**src/rtl/writeback_queue_if.sv**
```systemverilog
// writeback_queue_if: producer handshakes, register-file write port and status (bypass lookups when WB_BYPASS_EN is defined)
interface writeback_queue_if #(
    parameter int CNT_W = 3
);
    logic             alu_valid;
    logic             alu_ready;
    logic [4:0]       alu_addr;
    logic [31:0]      alu_data;
    logic             mem_valid;
    logic             mem_ready;
    logic [4:0]       mem_addr;
    logic [31:0]      mem_data;
    logic [4:0]       address_wr;
    logic [31:0]      wr_data;
    logic             wr_en;
    logic [CNT_W-1:0] count;
    logic             idle;
`ifdef WB_BYPASS_EN
    logic [4:0]       byp_addr_0;
    logic [4:0]       byp_addr_1;
    logic             byp_hit_0;
    logic             byp_hit_1;
    logic [31:0]      byp_data_0;
    logic [31:0]      byp_data_1;
`endif

    modport master (
        output alu_valid, alu_addr, alu_data, mem_valid, mem_addr, mem_data,
        input  alu_ready, mem_ready, address_wr, wr_data, wr_en, count, idle
`ifdef WB_BYPASS_EN
        , output byp_addr_0, byp_addr_1,
        input  byp_hit_0, byp_hit_1, byp_data_0, byp_data_1
`endif
    );

    modport slave (
        input  alu_valid, alu_addr, alu_data, mem_valid, mem_addr, mem_data,
        output alu_ready, mem_ready, address_wr, wr_data, wr_en, count, idle
`ifdef WB_BYPASS_EN
        , input byp_addr_0, byp_addr_1,
        output byp_hit_0, byp_hit_1, byp_data_0, byp_data_1
`endif
    );
endinterface

```
**src/rtl/writeback_queue.sv**
```systemverilog
// writeback_queue: in-order FIFO merging ALU and load results onto one register-file write port; WB_BYPASS_EN adds two forwarding lookups
module writeback_queue #(
    parameter int DEPTH = 4,
    localparam int CNT_W = $clog2(DEPTH + 1)
) (
    input logic clk,
    input logic rst,
    writeback_queue_if.slave bus
);
    localparam int AW = $clog2(DEPTH);

    logic [4:0]       addr_q [DEPTH];
    logic [31:0]      data_q [DEPTH];
    logic [AW-1:0]    rd_ptr;
    logic [AW-1:0]    wr_ptr;
    logic [CNT_W-1:0] cnt;
    logic [4:0]       out_addr;
    logic [31:0]      out_data;
    logic             out_en;
    logic             mem_push;
    logic             alu_push;
    logic             pop;

    // Readiness looks only at occupancy before the edge, so a same-cycle pop never frees a slot
    assign bus.mem_ready = cnt != CNT_W'(DEPTH);
    assign bus.alu_ready = bus.mem_valid ? (cnt < CNT_W'(DEPTH - 1)) : (cnt != CNT_W'(DEPTH));
    assign mem_push = bus.mem_valid && bus.mem_ready && bus.mem_addr != 5'd0;
    assign alu_push = bus.alu_valid && bus.alu_ready && bus.alu_addr != 5'd0;
    assign pop = cnt != '0;

    assign bus.address_wr = out_addr;
    assign bus.wr_data = out_data;
    assign bus.wr_en = out_en;
    assign bus.count = cnt;
    assign bus.idle = !pop && !out_en;

    // Entry storage: the load result takes the first free slot, the ALU result the one after it
    always_ff @(posedge clk) begin
        if (mem_push) begin
            addr_q[wr_ptr] <= bus.mem_addr;
            data_q[wr_ptr] <= bus.mem_data;
        end
        if (alu_push) begin
            addr_q[wr_ptr + AW'(mem_push)] <= bus.alu_addr;
            data_q[wr_ptr + AW'(mem_push)] <= bus.alu_data;
        end
    end

    // Pointers, occupancy and the registered write port; the head drains every cycle it exists
    always_ff @(posedge clk or posedge rst) begin
        if (rst) begin
            rd_ptr <= '0;
            wr_ptr <= '0;
            cnt <= '0;
            out_en <= 1'b0;
            out_addr <= '0;
            out_data <= '0;
        end else begin
            wr_ptr <= wr_ptr + AW'(mem_push) + AW'(alu_push);
            cnt <= cnt + CNT_W'(mem_push) + CNT_W'(alu_push) - CNT_W'(pop);
            out_en <= pop;
            if (pop) begin
                rd_ptr <= rd_ptr + AW'(1);
                out_addr <= addr_q[rd_ptr];
                out_data <= data_q[rd_ptr];
            end
        end
    end

`ifdef WB_BYPASS_EN
    // Returns {hit, data}; walking oldest to youngest lets the youngest match overwrite older ones
    function automatic logic [32:0] lookup(input logic [4:0] a);
        logic [32:0] r;
        r = (out_en && out_addr == a) ? {1'b1, out_data} : 33'd0;
        for (int i = 0; i < DEPTH; i++)
            if (CNT_W'(i) < cnt && addr_q[rd_ptr + AW'(i)] == a) r = {1'b1, data_q[rd_ptr + AW'(i)]};
        return (a == 5'd0) ? 33'd0 : r;
    endfunction

    // Forwarding lookups for decode
    always_comb begin
        {bus.byp_hit_0, bus.byp_data_0} = lookup(bus.byp_addr_0);
        {bus.byp_hit_1, bus.byp_data_1} = lookup(bus.byp_addr_1);
    end
`endif
endmodule

```
**src/flat_wrapper.sv**
```systemverilog
// flat-port wrapper written by rule: the top's interface ports become plain ports
module writeback_queue_flat 
#(
    parameter int DEPTH = 4,
    localparam int CNT_W = $clog2(DEPTH + 1)
)
  (clk, rst, bus_alu_valid, bus_alu_addr, bus_alu_data, bus_mem_valid, bus_mem_addr, bus_mem_data, bus_alu_ready, bus_mem_ready, bus_address_wr, bus_wr_data, bus_wr_en, bus_count, bus_idle);
  writeback_queue_if #(.CNT_W(3)) bus_i ();
  input logic clk;
  input logic rst;
  input wire logic [$bits(bus_i.alu_valid)-1:0] bus_alu_valid;
  input wire logic [$bits(bus_i.alu_addr)-1:0] bus_alu_addr;
  input wire logic [$bits(bus_i.alu_data)-1:0] bus_alu_data;
  input wire logic [$bits(bus_i.mem_valid)-1:0] bus_mem_valid;
  input wire logic [$bits(bus_i.mem_addr)-1:0] bus_mem_addr;
  input wire logic [$bits(bus_i.mem_data)-1:0] bus_mem_data;
  output wire logic [$bits(bus_i.alu_ready)-1:0] bus_alu_ready;
  output wire logic [$bits(bus_i.mem_ready)-1:0] bus_mem_ready;
  output wire logic [$bits(bus_i.address_wr)-1:0] bus_address_wr;
  output wire logic [$bits(bus_i.wr_data)-1:0] bus_wr_data;
  output wire logic [$bits(bus_i.wr_en)-1:0] bus_wr_en;
  output wire logic [$bits(bus_i.count)-1:0] bus_count;
  output wire logic [$bits(bus_i.idle)-1:0] bus_idle;
  assign bus_i.alu_valid = bus_alu_valid;
  assign bus_i.alu_addr = bus_alu_addr;
  assign bus_i.alu_data = bus_alu_data;
  assign bus_i.mem_valid = bus_mem_valid;
  assign bus_i.mem_addr = bus_mem_addr;
  assign bus_i.mem_data = bus_mem_data;
  assign bus_alu_ready = bus_i.alu_ready;
  assign bus_mem_ready = bus_i.mem_ready;
  assign bus_address_wr = bus_i.address_wr;
  assign bus_wr_data = bus_i.wr_data;
  assign bus_wr_en = bus_i.wr_en;
  assign bus_count = bus_i.count;
  assign bus_idle = bus_i.idle;
  writeback_queue #(.DEPTH(DEPTH)) u_core (.clk(clk), .rst(rst), .bus(bus_i));
endmodule
```
**config.mk**
```make
export PLATFORM = asap7
export DESIGN_NAME = writeback_queue_flat
export DESIGN_NICKNAME = d
export VERILOG_FILES = /design/src/rtl/writeback_queue_if.sv /design/src/rtl/writeback_queue.sv /design/src/flat_wrapper.sv
export SDC_FILE = /design/constraint.sdc
export NUM_CORES = 1
export LEC_CHECK = 0
export ABC_AREA = 1
export BUFFER_PORTS_ARGS = -buffer_cell BUFx3_ASAP7_75t_R
export CAP_MARGIN = 15
export CORE_MARGIN = 2.5
export CORE_UTILIZATION = 40
export CORNER = TC
export CTS_CLUSTER_DIAMETER = 20
export DETAILED_ROUTE_END_ITERATION = 8
export SYNTH_ARGS = -nofsm -noshare
export SYNTH_HDL_FRONTEND = slang
export SYNTH_SLANG_ARGS = --single-unit
```
**constraint.sdc**
```tcl
# times in ps, capacitances in fF
create_clock -name clk -period 400 [get_ports clk]
set_input_delay 60 -clock clk [delete_from_list [all_inputs] [get_ports clk]]
set_output_delay 60 -clock clk [all_outputs]
set_load 2 [all_outputs]
```
# Yosys cells after proc, flatten, opt, wreduce, memory -nomap -nowiden
# Memory sizes are Yosys's and may differ from the RTL's. A register that Yosys moved wholly into a read port is not among the register bits.
# Index checks and enable logic that the tools add are counted.
# W data, S select, Z words.
op_classes:
  order_cmp: 1
  reduce_logical: 10
  n_addsub: 6
  n_mux: 5
  eq_ne: 1
ops:
  columns: ["op", "count"]
  rows:
  - ["$reduce_bool A5 Y1", 2]
  - ["$add A3 B1 Y3", 2]
  - ["$logic_and A1 B1 Y1", 5]
  - ["$mux W1", 5]
  - ["$add A2 B1 Y2", 2]
  - ["$lt A3 B2 Y1 const B", 1]
  - ["$ne A3 B3 Y1 const B", 1]
  - ["$reduce_bool A3 Y1", 1]
  - ["$sub A3 B1 Y3", 1]
  - ["$add A2 B1 Y2 const B", 1]
  - ["$logic_not A1 Y1", 2]
totals:
  regBits: 8
  ram_bits: 148
  inputBits: 78
  memories: 2
  out_inout_bits: 44
  elab_cells: 29
mem_list:
  columns: ["memory", "words", "word_bits", "rd", "rd_clocked_by_memory_dff", "wr", "line_no", "text"]
  rows:
  - ["u_core.data_q", 4, 32, 1, 1, 2, "writeback_queue.sv:13", "logic [31:0] data_q [DEPTH];"]
  - ["u_core.addr_q", 4, 5, 1, 1, 2, "writeback_queue.sv:12", "logic [4:0] addr_q [DEPTH];"]

# Longest topological paths before layout
# Gate-level depths: netlist of the first run.
depth:
  ltp_word: 6
  depth_mapped: 12
  mapped_depth_nobuf: 9

# Worst setup path before layout of the first run
# Ideal clock, no wire load.
synth_path:
  kind: "flip-flop to flip-flop"
  from: "register u_core.cnt[1] (netlist: u_core.bus.count[1])"
  to: "memory u_core.data_q[1][10]"
  arrival_time_ps: 355.3
  t_required_ps: 378.9
  period_less_slack_ps: 376.3
  path_buffers: 2
  path_slack_ps: 23.7
  setup_ps: 21.1
  path_stages_with_launch: 11
  path_cell_list: "DFFASRHQNx1 -> AND2x4 -> AOI21x1 -> AND2x2 -> INVx1 -> FAx1 -> AND2x2 -> BUFx3 -> BUFx2 -> OAI21x1 -> OAI21x1"
synth_rtl:
  columns: ["element", "line_no", "text"]
  rows:
  - ["start: declaration", "writeback_queue.sv:16", "logic [CNT_W-1:0] cnt;"]
  - ["start signal: assignment", "writeback_queue.sv:60", "cnt <= cnt + CNT_W'(mem_push) + CNT_W'(alu_push) - CNT_W'(pop);"]
  - ["end: declaration", "writeback_queue.sv:13", null]

==> results by group, run 1 <==
STA
  • Hold Fails Final Rpt: 0
  • # setup viols final: 0
  • RSZ-0062 raised after global routing: false
  • Worst-Margin Slew: 276 ps
  • Fin. max-slew vios: 0
  • Max Freq: roughly 2600 MHz
  • Fin crit period: 380 ps
  • Post-route setup TNS: 0 ps
  • Final Cycle Share: 95.0%
  • Slew margin rel.: between 10 and 15%
  • Final Skew: about 12 ps

Routing
  • Drt first pass iters: 4
  • Wire length on M4: 334 µm
  • Routed vias/inst: 7.12
  • M2 wire length: roughly 1900 µm
  • Top Metal Used: M5
  • M3 WL: 2260 µm
  • Detailed Route Iter0 Violations: 184
  • DRC violations left: 0
  • Via count: roughly 14,000
  • Wire per inst: 2.39 µm
  • Detail Route Antenna Nets: 0
  • Final wirelength: 4620 µm

Clocking
  • Worst skew pair latency: 88 ps
  • Root buffer cell: BUFx8
  • TritonCTS buffer count: 17
  • Worst-path clk slew: 15 ps
  • H-tree levels: 4
  • Clock sink count: between 150 and 200
  • CTS tree: built
  • Clock Tree Buf Depth: 2

Setup path
  • Worst-path cell chain: BUFx3 -> OAI21x1 -> OAI21x1 -> NAND3x2 -> INVx3 -> NAND3x1 -> BUFx24 -> OAI21x1 -> OAI21x1 -> BUFx2
  • CP most frequent cell: OAI21x1
  • Bufs and invs on worst path: 4
  • Largest stage delay, worst path: 67 ps
  • Critical Path Start Type: register
  • Slowest cell on crit path: DFFASRHQNx1
  • Worst EP required: roughly 470 ps
  • Critical path endpoint category: register
  • FF-to-FF path depth: 10
  • Reg2reg end: u_core.data_q[1][17]$_DFFE_PP_
  • Worst Path Arrival: 449 ps
  • Cell family with the largest share of critical-path delay: buffers and inverters
  • Crit Path Class: register to register
  • Critical path fanouts, max: 75
  • R2r setup slk: 20 ps
  • R2R Path Start: u_core.bus.count[1]$_DFF_PP0_

Power and ir drop
  • Power Density: ~21,000 nW/µm²
  • Leakage Power: 168 nW
  • Peak supply drop: 9.16 mV
  • Final Power: 4.63 mW

Hold path
  • Worst hold stages: 3
  • Hold Crit Start: bus_mem_data[0]
  • Hold Path Sink: u_core.data_q[1][0]$_DFFE_PP_
  • Worst Hold Class: input pin to register

Layout
  • Antenna diodes: 0
  • Most common cell after layout, fill and taps aside: INVx1
  • FILL cells: 2,523
  • NumNets Final: 1,837
  • Area delta synth->final: 12.4%
  • Multi-input gate area: 113 µm²
  • Share of layout cells above drive strength 1: 21.4%
  • Reg area: about 60 µm²
  • Most frequent cells in the layout: INVx1 (235), OAI21x1 (225), NAND2x1 (195)

Yosys
  • Synth warnings: 1
  • Ys async rst share: 23.3%
  • Primary FF master, synth: DFFHQNx1
  • Synth Register Bits: 193
  • Netlist cell types: 31
  • Seq/Total Area, Yosys: 30.6%
  • Synth Instances: 1,574
  • Mapped Avg Cell Area: 0.125 µm²
  • Mapped cell area: 197 µm²

Flow run
  • Maxcap violations: 0

Die
  • Io pins: 122
  • Die Span X: 27.2 µm
  • Die area: 738 µm²
  • Initial Util: 40.7%
  • Core footprint: 483 µm²
  • DIE HEIGHT: 27.2 µm
  • Rows: 81

Place
  • GPL Wtd Cong: 0.532
  • Post-DP HPWL: roughly 3000 µm
  • Port buffer count: 121

GRT
  • Global route overflow: 0
  • Gr usage total: 7.61%
  • First-pass GRT wire length: 7070 µm
  • Largest net degree at the start of global routing: 79
  • Vias in the first global route: approximately 13,000

Status
  • Status: complete, no violations
[worst min-delay path, cell delays in order]
cell     delay, ps
BUFx3           19
AOI21x1         11
OAI21x1          9
[per-stage QoR]
stage	setup WS [ps]	hold slack, ps	util, %	std cells	area [µm²]
floorplan	23.7	62.1	-	1618	199
global placement	30.1	63.1	42.9	1811	207
detailed placement	24.0	63.6	42.9	1811	207
CTS	10.5	0.0211	45.7	1930	221
global route	4.98	0.215	45.8	1932	221
finish	19.8	4.81	45.8	1932	221
[logic make-up after synthesis]
| family | Yosys count | synth area share (%) |
|---|---|---|
| AO/OA/AOI/OAI | 455 | 25.9 |
| AND/OR/NAND/NOR | 540 | 30.8 |
| adder cells (fa/ha/maj) | 3 | 0.274 |
| buffers and inverters | 375 | 11.8 |
| XOR/XNOR | 7 | 0.571 |
| other | 1 | 0.0222 |
| flip-flops | 193 | 30.6 |
[area by class of cell]
cell class | count | share of cell area (%)
tie cells | 45 | 0.891
clock buffers | 20 | 2.62
multi-input cells | 1005 | 51.2
repair buffers | 254 | 10.3
well taps | 162 | 2.14
flip-flops and latches | 193 | 27.2
clock inverters | 12 | 0.745
inverters | 241 | 4.84
[Yosys cell counts, types with 31 or more instances]
library cell	count	area [µm²]
INVx1	239	10.5
OAI21x1	225	26.2
NAND2x1	195	17.1
NAND3x1	150	24.1
DFFHQNx1	148	43.2
NOR2x1	115	10.1
AO21x1	112	9.80
AOI21x1	79	9.21
BUFx2	79	5.76
DFFASRHQNx1	45	17.1
AND2x2	43	3.76
AO221x1	36	5.25
BUFx3	31	2.71
[registers in the layout, summed over array words and instances (netlist names)]
name / count
u_core.bus.wr_en: 1
u_core.rd_ptr: 2
u_core.bus.count: 3
u_core.bus.wr_data: 32
u_core.data_q: 128
u_core.addr_q: 20
u_core.bus.address_wr: 5
u_core.wr_ptr: 2
[how the worst max path moves through the flow]
stage	from	end	slack (ps)	cells after the start
floorplan	u_core.bus.count[1]$_DFF_PP0_	u_core.data_q[1][10]$_DFFE_PP_	24	10
global placement	bus_mem_addr[1]	u_core.data_q[1][28]$_DFFE_PP_	30	10
detailed placement	u_core.bus.count[1]$_DFF_PP0_	u_core.data_q[1][28]$_DFFE_PP_	24	9
CTS	u_core.bus.count[1]$_DFF_PP0_	u_core.data_q[1][26]$_DFFE_PP_	11	10
global route	u_core.bus.count[2]$_DFF_PP0_	u_core.data_q[1][1]$_DFFE_PP_	5	10
finish	u_core.bus.count[1]$_DFF_PP0_	u_core.data_q[1][17]$_DFFE_PP_	20	10
[per-layer routing]
layer  vias to the layer above  track usage (%)
M6                           0                0
M3                         564             15.3
M5                           0             2.17
M1                        5359                -
M7                           -                0
M4                          90             1.99
M2                        7745             17.5
[timing repair]
item | 4_1_cts | 5_1_grt
hold endpoints to repair | 60 | 2
setup buffers | 0 | 1
endpoints found under the setup margin | 0 | 16
hold buffers | 87 | 1
resized for setup | 0 | 1
[power breakdown]
part	switching, mW	leakage [nW]	internal, mW
clock network	0.259	10.6	0.324
registers	0.161	41.7	1.12
logic	1.73	116	1.04
Note: power is estimated with default switching activity, not from simulation.
==> run 2, diff against run 1 <==
--- a/config.mk
+++ b/config.mk
@@ -6,13 +6,13 @@
 export NUM_CORES = 1
 export LEC_CHECK = 0
 export ABC_AREA = 1
-export BUFFER_PORTS_ARGS = -buffer_cell BUFx3_ASAP7_75t_R
 export CAP_MARGIN = 15
 export CORE_MARGIN = 2.5
 export CORE_UTILIZATION = 40
 export CORNER = TC
 export CTS_CLUSTER_DIAMETER = 20
 export DETAILED_ROUTE_END_ITERATION = 8
+export DONT_BUFFER_PORTS = 1
 export SYNTH_ARGS = -nofsm -noshare
 export SYNTH_HDL_FRONTEND = slang
 export SYNTH_SLANG_ARGS = --single-unit
==> results by group, run 2 (synthesis gave the netlist of run 1 again) <==
Setup path
  • Worst EP required: 468 ps (about the same)
  • FF-to-FF path depth: 10 (unchanged)
  • Worst Path Arrival: 484 ps (+35 ps)
  • Crit Path Class: register to register
  • Critical Path Start Type: register
  • Critical path endpoint category: register
  • Critical path fanouts, max: 52 (-31%)

STA
  • Worst-Margin Slew: 250 ps (-26.2 ps)
  • RSZ-0062 raised after global routing: true
  • Max Freq: 2400 MHz (-8.6%)
  • Slew margin rel.: 22.0% (+8.2 points)
  • Fin. max-slew vios: 0 (unchanged)
  • Fin crit period: 416 ps (+35.8 ps)
  • Final Cycle Share: 104% (+8.9 points)
  • Final Skew: 8.13 ps (-4.03 ps)
  • Post-route setup TNS: -279 ps (-279 ps)
  • PnR worst setup slack: -16.0 ps (-35.8 ps)
  • # setup viols final: 25 (+25)
  • Hold Slack: 3.57 ps (-1.23 ps)
  • Hold Fails Final Rpt: 0 (unchanged)

Routing
  • DRC violations left: 0 (unchanged)
  • Routed vias/inst: 7.24 (+1.7%)
  • Wire per inst: 2.58 µm (+8.0%)
  • Detail Route Antenna Nets: 0 (unchanged)
  • Drt first pass iters: 4 (unchanged)
  • Via count: 13,915 (+1.1%)
  • Detailed Route Iter0 Violations: 221 (+20%)
  • Final wirelength: 4970 µm (+7.4%)

Die
  • Die area: 738 µm² (unchanged)
  • Die Span X: 27.2 µm (unchanged)
  • Core footprint: 483 µm² (unchanged)
  • DIE HEIGHT: 27.2 µm (unchanged)
  • Io pins: 122 (unchanged)
  • Initial Util: 40.7% (unchanged)
  • Rows: 81 (unchanged)

Layout
  • Share of layout cells above drive strength 1: 21.1% (-0.22 points)
  • Largest reg by FF count: u_core.data_q
  • Area delta synth->final: 11.6%
  • Layout Cells excl Fill: 1,922 (-0.52%)
  • NumNets Final: 1,827 (-0.54%)
  • Most frequent cells in the layout: INVx1 (235), OAI21x1 (225), NAND2x1 (195)
  • Number of flip-flops in the largest register: 128 (unchanged)
  • Layout Utilization: 45.4% (-0.31 points)
  • Most common cell after layout, fill and taps aside: INVx1
  • Post-Layout Inst Area: 220 µm² (-0.69%)
  • Antenna diodes: 0 (unchanged)
  • FILL cells: 2,507 (-0.63%)

Clocking
  • Clock sink count: 193 (unchanged)
  • Worst skew pair latency: 83 ps (-4 ps)
  • H-tree levels: 4 (unchanged)
  • Worst-path clk slew: 15 ps (about the same)
  • TritonCTS buffer count: 17 (unchanged)
  • CTS tree: built
  • Clock Tree Buf Depth: 2 (unchanged)
  • Root buffer cell: BUFx8

Status
  • Status: finished, violations left
  • Failing checks: setup timing

Hold path
  • Worst hold stages: 3 (unchanged)
  • Worst Hold Class: input pin to register

GRT
  • Global route overflow: 0 (unchanged)
  • Largest net degree at the start of global routing: 76 (-3.8%)
  • Vias in the first global route: 12,525 (-2.1%)
  • First-pass GRT wire length: 7360 µm (+4.1%)
  • Gr usage total: 8.10% (+0.49 points)

Place
  • Port buffer count: 0 (-100%)
  • Pre-CTS setup slack: 20.8 ps (-3.17 ps)
  • Placed Instances: 1,694 (-6.5%)
  • Post-DP HPWL: 3030 µm (-1.5%)
  • GPL Wtd Cong: 0.534 (+0.39%)
  • Placed inst area: 197 µm² (-4.8%)

Flow run
  • Maxcap violations: 0 (unchanged)

Power and ir drop
  • Leakage Power: 166 nW (-1.4%)
  • Power Density: 21,300 nW/µm² (+1.4%)
  • Peak supply drop: 10.8 mV (+17%)
  • Final Power: 4.67 mW (+0.69%)
run 2: cell types whose count changed in the layout (fill, tap and decap cells not counted), moves of 2 or more:
cell,before,now
BUFx4f,0,2
BUFx3,145,31
NAND3x1,150,147
BUFx2,89,187
BUFx10,3,7
INVx3,4,6
CKINVDCx6p67,2,0
NAND3x2,3,6
run 2: power by group:
part           leakage [nW]  internal [mW]  switching (mW)
clock                  10.5          0.331           0.252
sequential             41.7           1.12           0.163
combinational           114           1.05            1.75
run 2: timing repair:
action,CTS,global route
pin swaps,0,14
gates cloned,0,1
hold buffers,182,4
setup buffers,0,9
endpoints found under the setup margin,1,58
hold endpoints to repair,99,4
resized for setup,1,11
run 2: critical path, cell delays in order (launching register included):
cell,delay (ps)
DFFASRHQNx1,80
AND2x4,34
OAI21x1,29
NAND3x2,18
BUFx3,28
INVx3,14
OAI21x1,20
BUFx24,35
OAI21x1,41
NAND2x1,20
NAND2x2,12
run 2: per-layer routing:
metal | track usage, % | wire length [µm] | vias to the layer above
M1 | - | - | 5335
M2 | 18.8 | 2000 | 7762
M3 | 15.6 | 2310 | 724
M4 | 3.07 | 476 | 94
M5 | 2.08 | 171 | 0
M6 | 0 | 0 | 0
M7 | 0 | 0 | -
run 2: layout make-up:
type | count | area, µm² | area share (%)
clock buffers | 22 | 6.08 | 2.77
clock inverters | 10 | 1.09 | 0.498
inverters | 241 | 10.7 | 4.88
multi-input cells | 1005 | 114 | 51.7
flip-flops and latches | 193 | 60.2 | 27.4
well taps | 162 | 4.72 | 2.15
tie cells | 45 | 1.97 | 0.897
repair buffers | 244 | 21.1 | 9.62
run 2: worst paths after layout:
path / startpoint / end / slack, ps
hold / removal: bus_mem_data[7] / u_core.data_q[1][7]$_DFFE_PP_ / 4
setup reg to reg: u_core.bus.count[0]$_DFF_PP0_ / u_core.data_q[0][11]$_DFFE_PP_ / -16
max in group asynchronous: rst / u_core.bus.wr_data[9]$_DFFE_PP0P_ / 326
setup / recovery: u_core.bus.count[0]$_DFF_PP0_ / u_core.data_q[0][11]$_DFFE_PP_ / -16
hold reg to reg: u_core.data_q[3][12]$_DFFE_PP_ / u_core.data_q[3][12]$_DFFE_PP_ / 63
min in group asynchronous: rst / u_core.bus.count[2]$_DFF_PP0_ / 13
==> run 3, diff against run 2 <==
--- a/config.mk
+++ b/config.mk
@@ -7,7 +7,7 @@
 export LEC_CHECK = 0
 export ABC_AREA = 1
 export CAP_MARGIN = 15
-export CORE_MARGIN = 2.5
+export CORE_MARGIN = 3
 export CORE_UTILIZATION = 40
 export CORNER = TC
 export CTS_CLUSTER_DIAMETER = 20
==> results by group, run 3 (synthesis gave the netlist of run 1 again) <==
STA
  • Post-route setup TNS: 0 ps (+279 ps)
  • Final Skew: 14.3 ps (+6.20 ps)
  • Worst-Margin Slew: 256 ps (+6.52 ps)
  • Hold Fails Final Rpt: 0 (unchanged)
  • Slew margin rel.: 20.0% (-2.0 points)
  • Fin. max-slew vios: 0 (unchanged)
  • # setup viols final: 0 (-100%)
  • PnR worst setup slack: 16.9 ps (+32.8 ps)
  • Max Freq: 2610 MHz (+8.6%)
  • RSZ-0062 raised after global routing: false
  • Final Cycle Share: 95.8% (-8.2 points)
  • Fin crit period: 383 ps (-32.8 ps)

Setup path
  • Critical Path Start Type: register
  • R2r setup slk: 17 ps (+33 ps)
  • Worst Path Arrival: 452 ps (-32 ps)
  • Reg2reg end: u_core.data_q[1][12]$_DFFE_PP_
  • Critical path endpoint category: register
  • FF-to-FF path depth: 11 (+1)
  • Critical path fanouts, max: 21 (-60%)
  • Crit Path Class: register to register
  • Worst EP required: 469 ps (about the same)
  • R2R Path Start: u_core.bus.count[1]$_DFF_PP0_

Clocking
  • TritonCTS buffer count: 17 (unchanged)
  • H-tree levels: 4 (unchanged)
  • CTS tree: built
  • Clock Tree Buf Depth: 2 (unchanged)
  • Worst skew pair latency: 89 ps (+5 ps)
  • Clock sink count: 193 (unchanged)
  • Worst-path clk slew: 14 ps (about the same)
  • Root buffer cell: BUFx8

Layout
  • Number of flip-flops in the largest register: 128 (unchanged)
  • Antenna diodes: 0 (unchanged)
  • Area delta synth->final: 12.0%
  • Most frequent cells in the layout: INVx1 (235), OAI21x1 (225), BUFx2 (214)
  • Share of layout cells above drive strength 1: 22.0% (+0.85 points)
  • NumNets Final: 1,850 (+1.3%)
  • Largest reg by FF count: u_core.data_q
  • Most common cell after layout, fill and taps aside: INVx1

Power and ir drop
  • Final Power: 4.69 mW (+0.49%)
  • Leakage Power: 166 nW (about the same)
  • Power Density: 21,300 nW/µm² (+0.17%)
  • Peak supply drop: 10.3 mV (-3.8%)

Routing
  • Detailed Route Iter0 Violations: 240 (+8.6%)
  • Drt first pass iters: 4 (unchanged)
  • Via count: 14,180 (+1.9%)
  • Wire per inst: 2.63 µm (+1.9%)
  • Routed vias/inst: 7.29 (+0.70%)
  • DRC violations left: 0 (unchanged)
  • Detail Route Antenna Nets: 0 (unchanged)
  • Final wirelength: 5120 µm (+3.1%)

Place
  • Port buffer count: 0 (unchanged)
  • GPL Wtd Cong: 0.550 (+2.8%)
  • Post-DP HPWL: 3160 µm (+4.3%)
  • Pre-CTS setup slack: 35.0 ps (+14.2 ps)

GRT
  • Gr usage total: 7.73% (-0.37 points)
  • Vias in the first global route: 12,680 (+1.2%)
  • Largest net degree at the start of global routing: 74 (-2.6%)
  • Global route overflow: 0 (unchanged)
  • First-pass GRT wire length: 7560 µm (+2.7%)

Hold path
  • Hold Crit Start: bus_mem_data[10]
  • Hold Path Sink: u_core.data_q[2][10]$_DFFE_PP_
  • Worst Hold Class: input pin to register
  • Worst hold stages: 4 (+1)

Die
  • DIE HEIGHT: 28.2 µm (+3.7%)
  • Die area: 794 µm² (+7.5%)
  • Initial Util: 40.6% (-0.099 points)
  • Die Span X: 28.2 µm (+3.7%)
  • Core footprint: 484 µm² (+0.24%)
  • Io pins: 122 (unchanged)
  • Rows: 81 (unchanged)

Flow run
  • Maxcap violations: 0 (unchanged)

Status
  • Status: complete, no violations
-- run 3: stage by stage --
stage                     area (µm²)  hold slack, ps  util, %  std cells
final                            220            2.35     45.5       1945
after global routing             220           0.122     45.5       1945
after CTS                        218          0.0378     45.0       1919
after detailed placement         197            63.6     40.7       1696
after global placement           197            63.3     40.7       1696
after floorplan                  199            62.1        -       1618
-- run 3: worst max-delay path by stage --
stage	start	to	cells after the start
final	u_core.bus.count[1]$_DFF_PP0_	u_core.data_q[1][12]$_DFFE_PP_	11
after global routing	u_core.bus.count[1]$_DFF_PP0_	u_core.data_q[3][30]$_DFFE_PP_	12
after CTS	u_core.bus.count[2]$_DFF_PP0_	u_core.data_q[3][30]$_DFFE_PP_	12
after detailed placement	u_core.bus.count[0]$_DFF_PP0_	u_core.data_q[2][17]$_DFFE_PP_	10
after global placement	u_core.bus.count[0]$_DFF_PP0_	u_core.data_q[0][12]$_DFFE_PP_	10
after floorplan	u_core.bus.count[1]$_DFF_PP0_	u_core.data_q[1][10]$_DFFE_PP_	10
-- run 3: power by group --
part	leakage [nW]	switching, mW	internal [mW]
clock	10.6	0.254	0.334
sequential	41.7	0.157	1.12
combinational	114	1.76	1.06
total	166	2.17	2.52
-- run 3: what timing repair did --
| item | CTS | global route |
|---|---|---|
| hold buffers | 191 | 23 |
| endpoints found under the setup margin | 0 | 46 |
| setup buffers | 0 | 3 |
| gates resized for setup | 0 | 3 |
| hold endpoints to repair | 85 | 25 |
-- run 3: worst max-delay path, cell delays in order, from the launching register on --
cell	delay, ps
DFFASRHQNx1	73
AND2x4	30
AOI21x1	14
AND2x2	26
INVx1	16
FAx1	37
AND2x4	39
BUFx6f	34
OAI21x1	20
BUFx2	24
OAI21x1	11
BUFx2	19
-- run 3: cell type report --
class | instances | area (µm²)
clock inverters | 10 | 0.889
tie cells | 45 | 1.97
clock buffers | 22 | 6.12
multi-input cells | 1005 | 113
well taps | 162 | 4.72
repair buffers | 267 | 22.3
fillers | 2496 | 264
flip-flops and latches | 193 | 60.2
inverters | 241 | 10.7
-- run 3: metal layers --
metal  GRT usage [%]  vias up  wire, µm
M1                 -     5383         -
M2              17.5     7934      1990
M3              15.3      754      2450
M4              2.74      109       515
M5              2.02        0       167
M6                 0        0         0
M7                 0        -         0
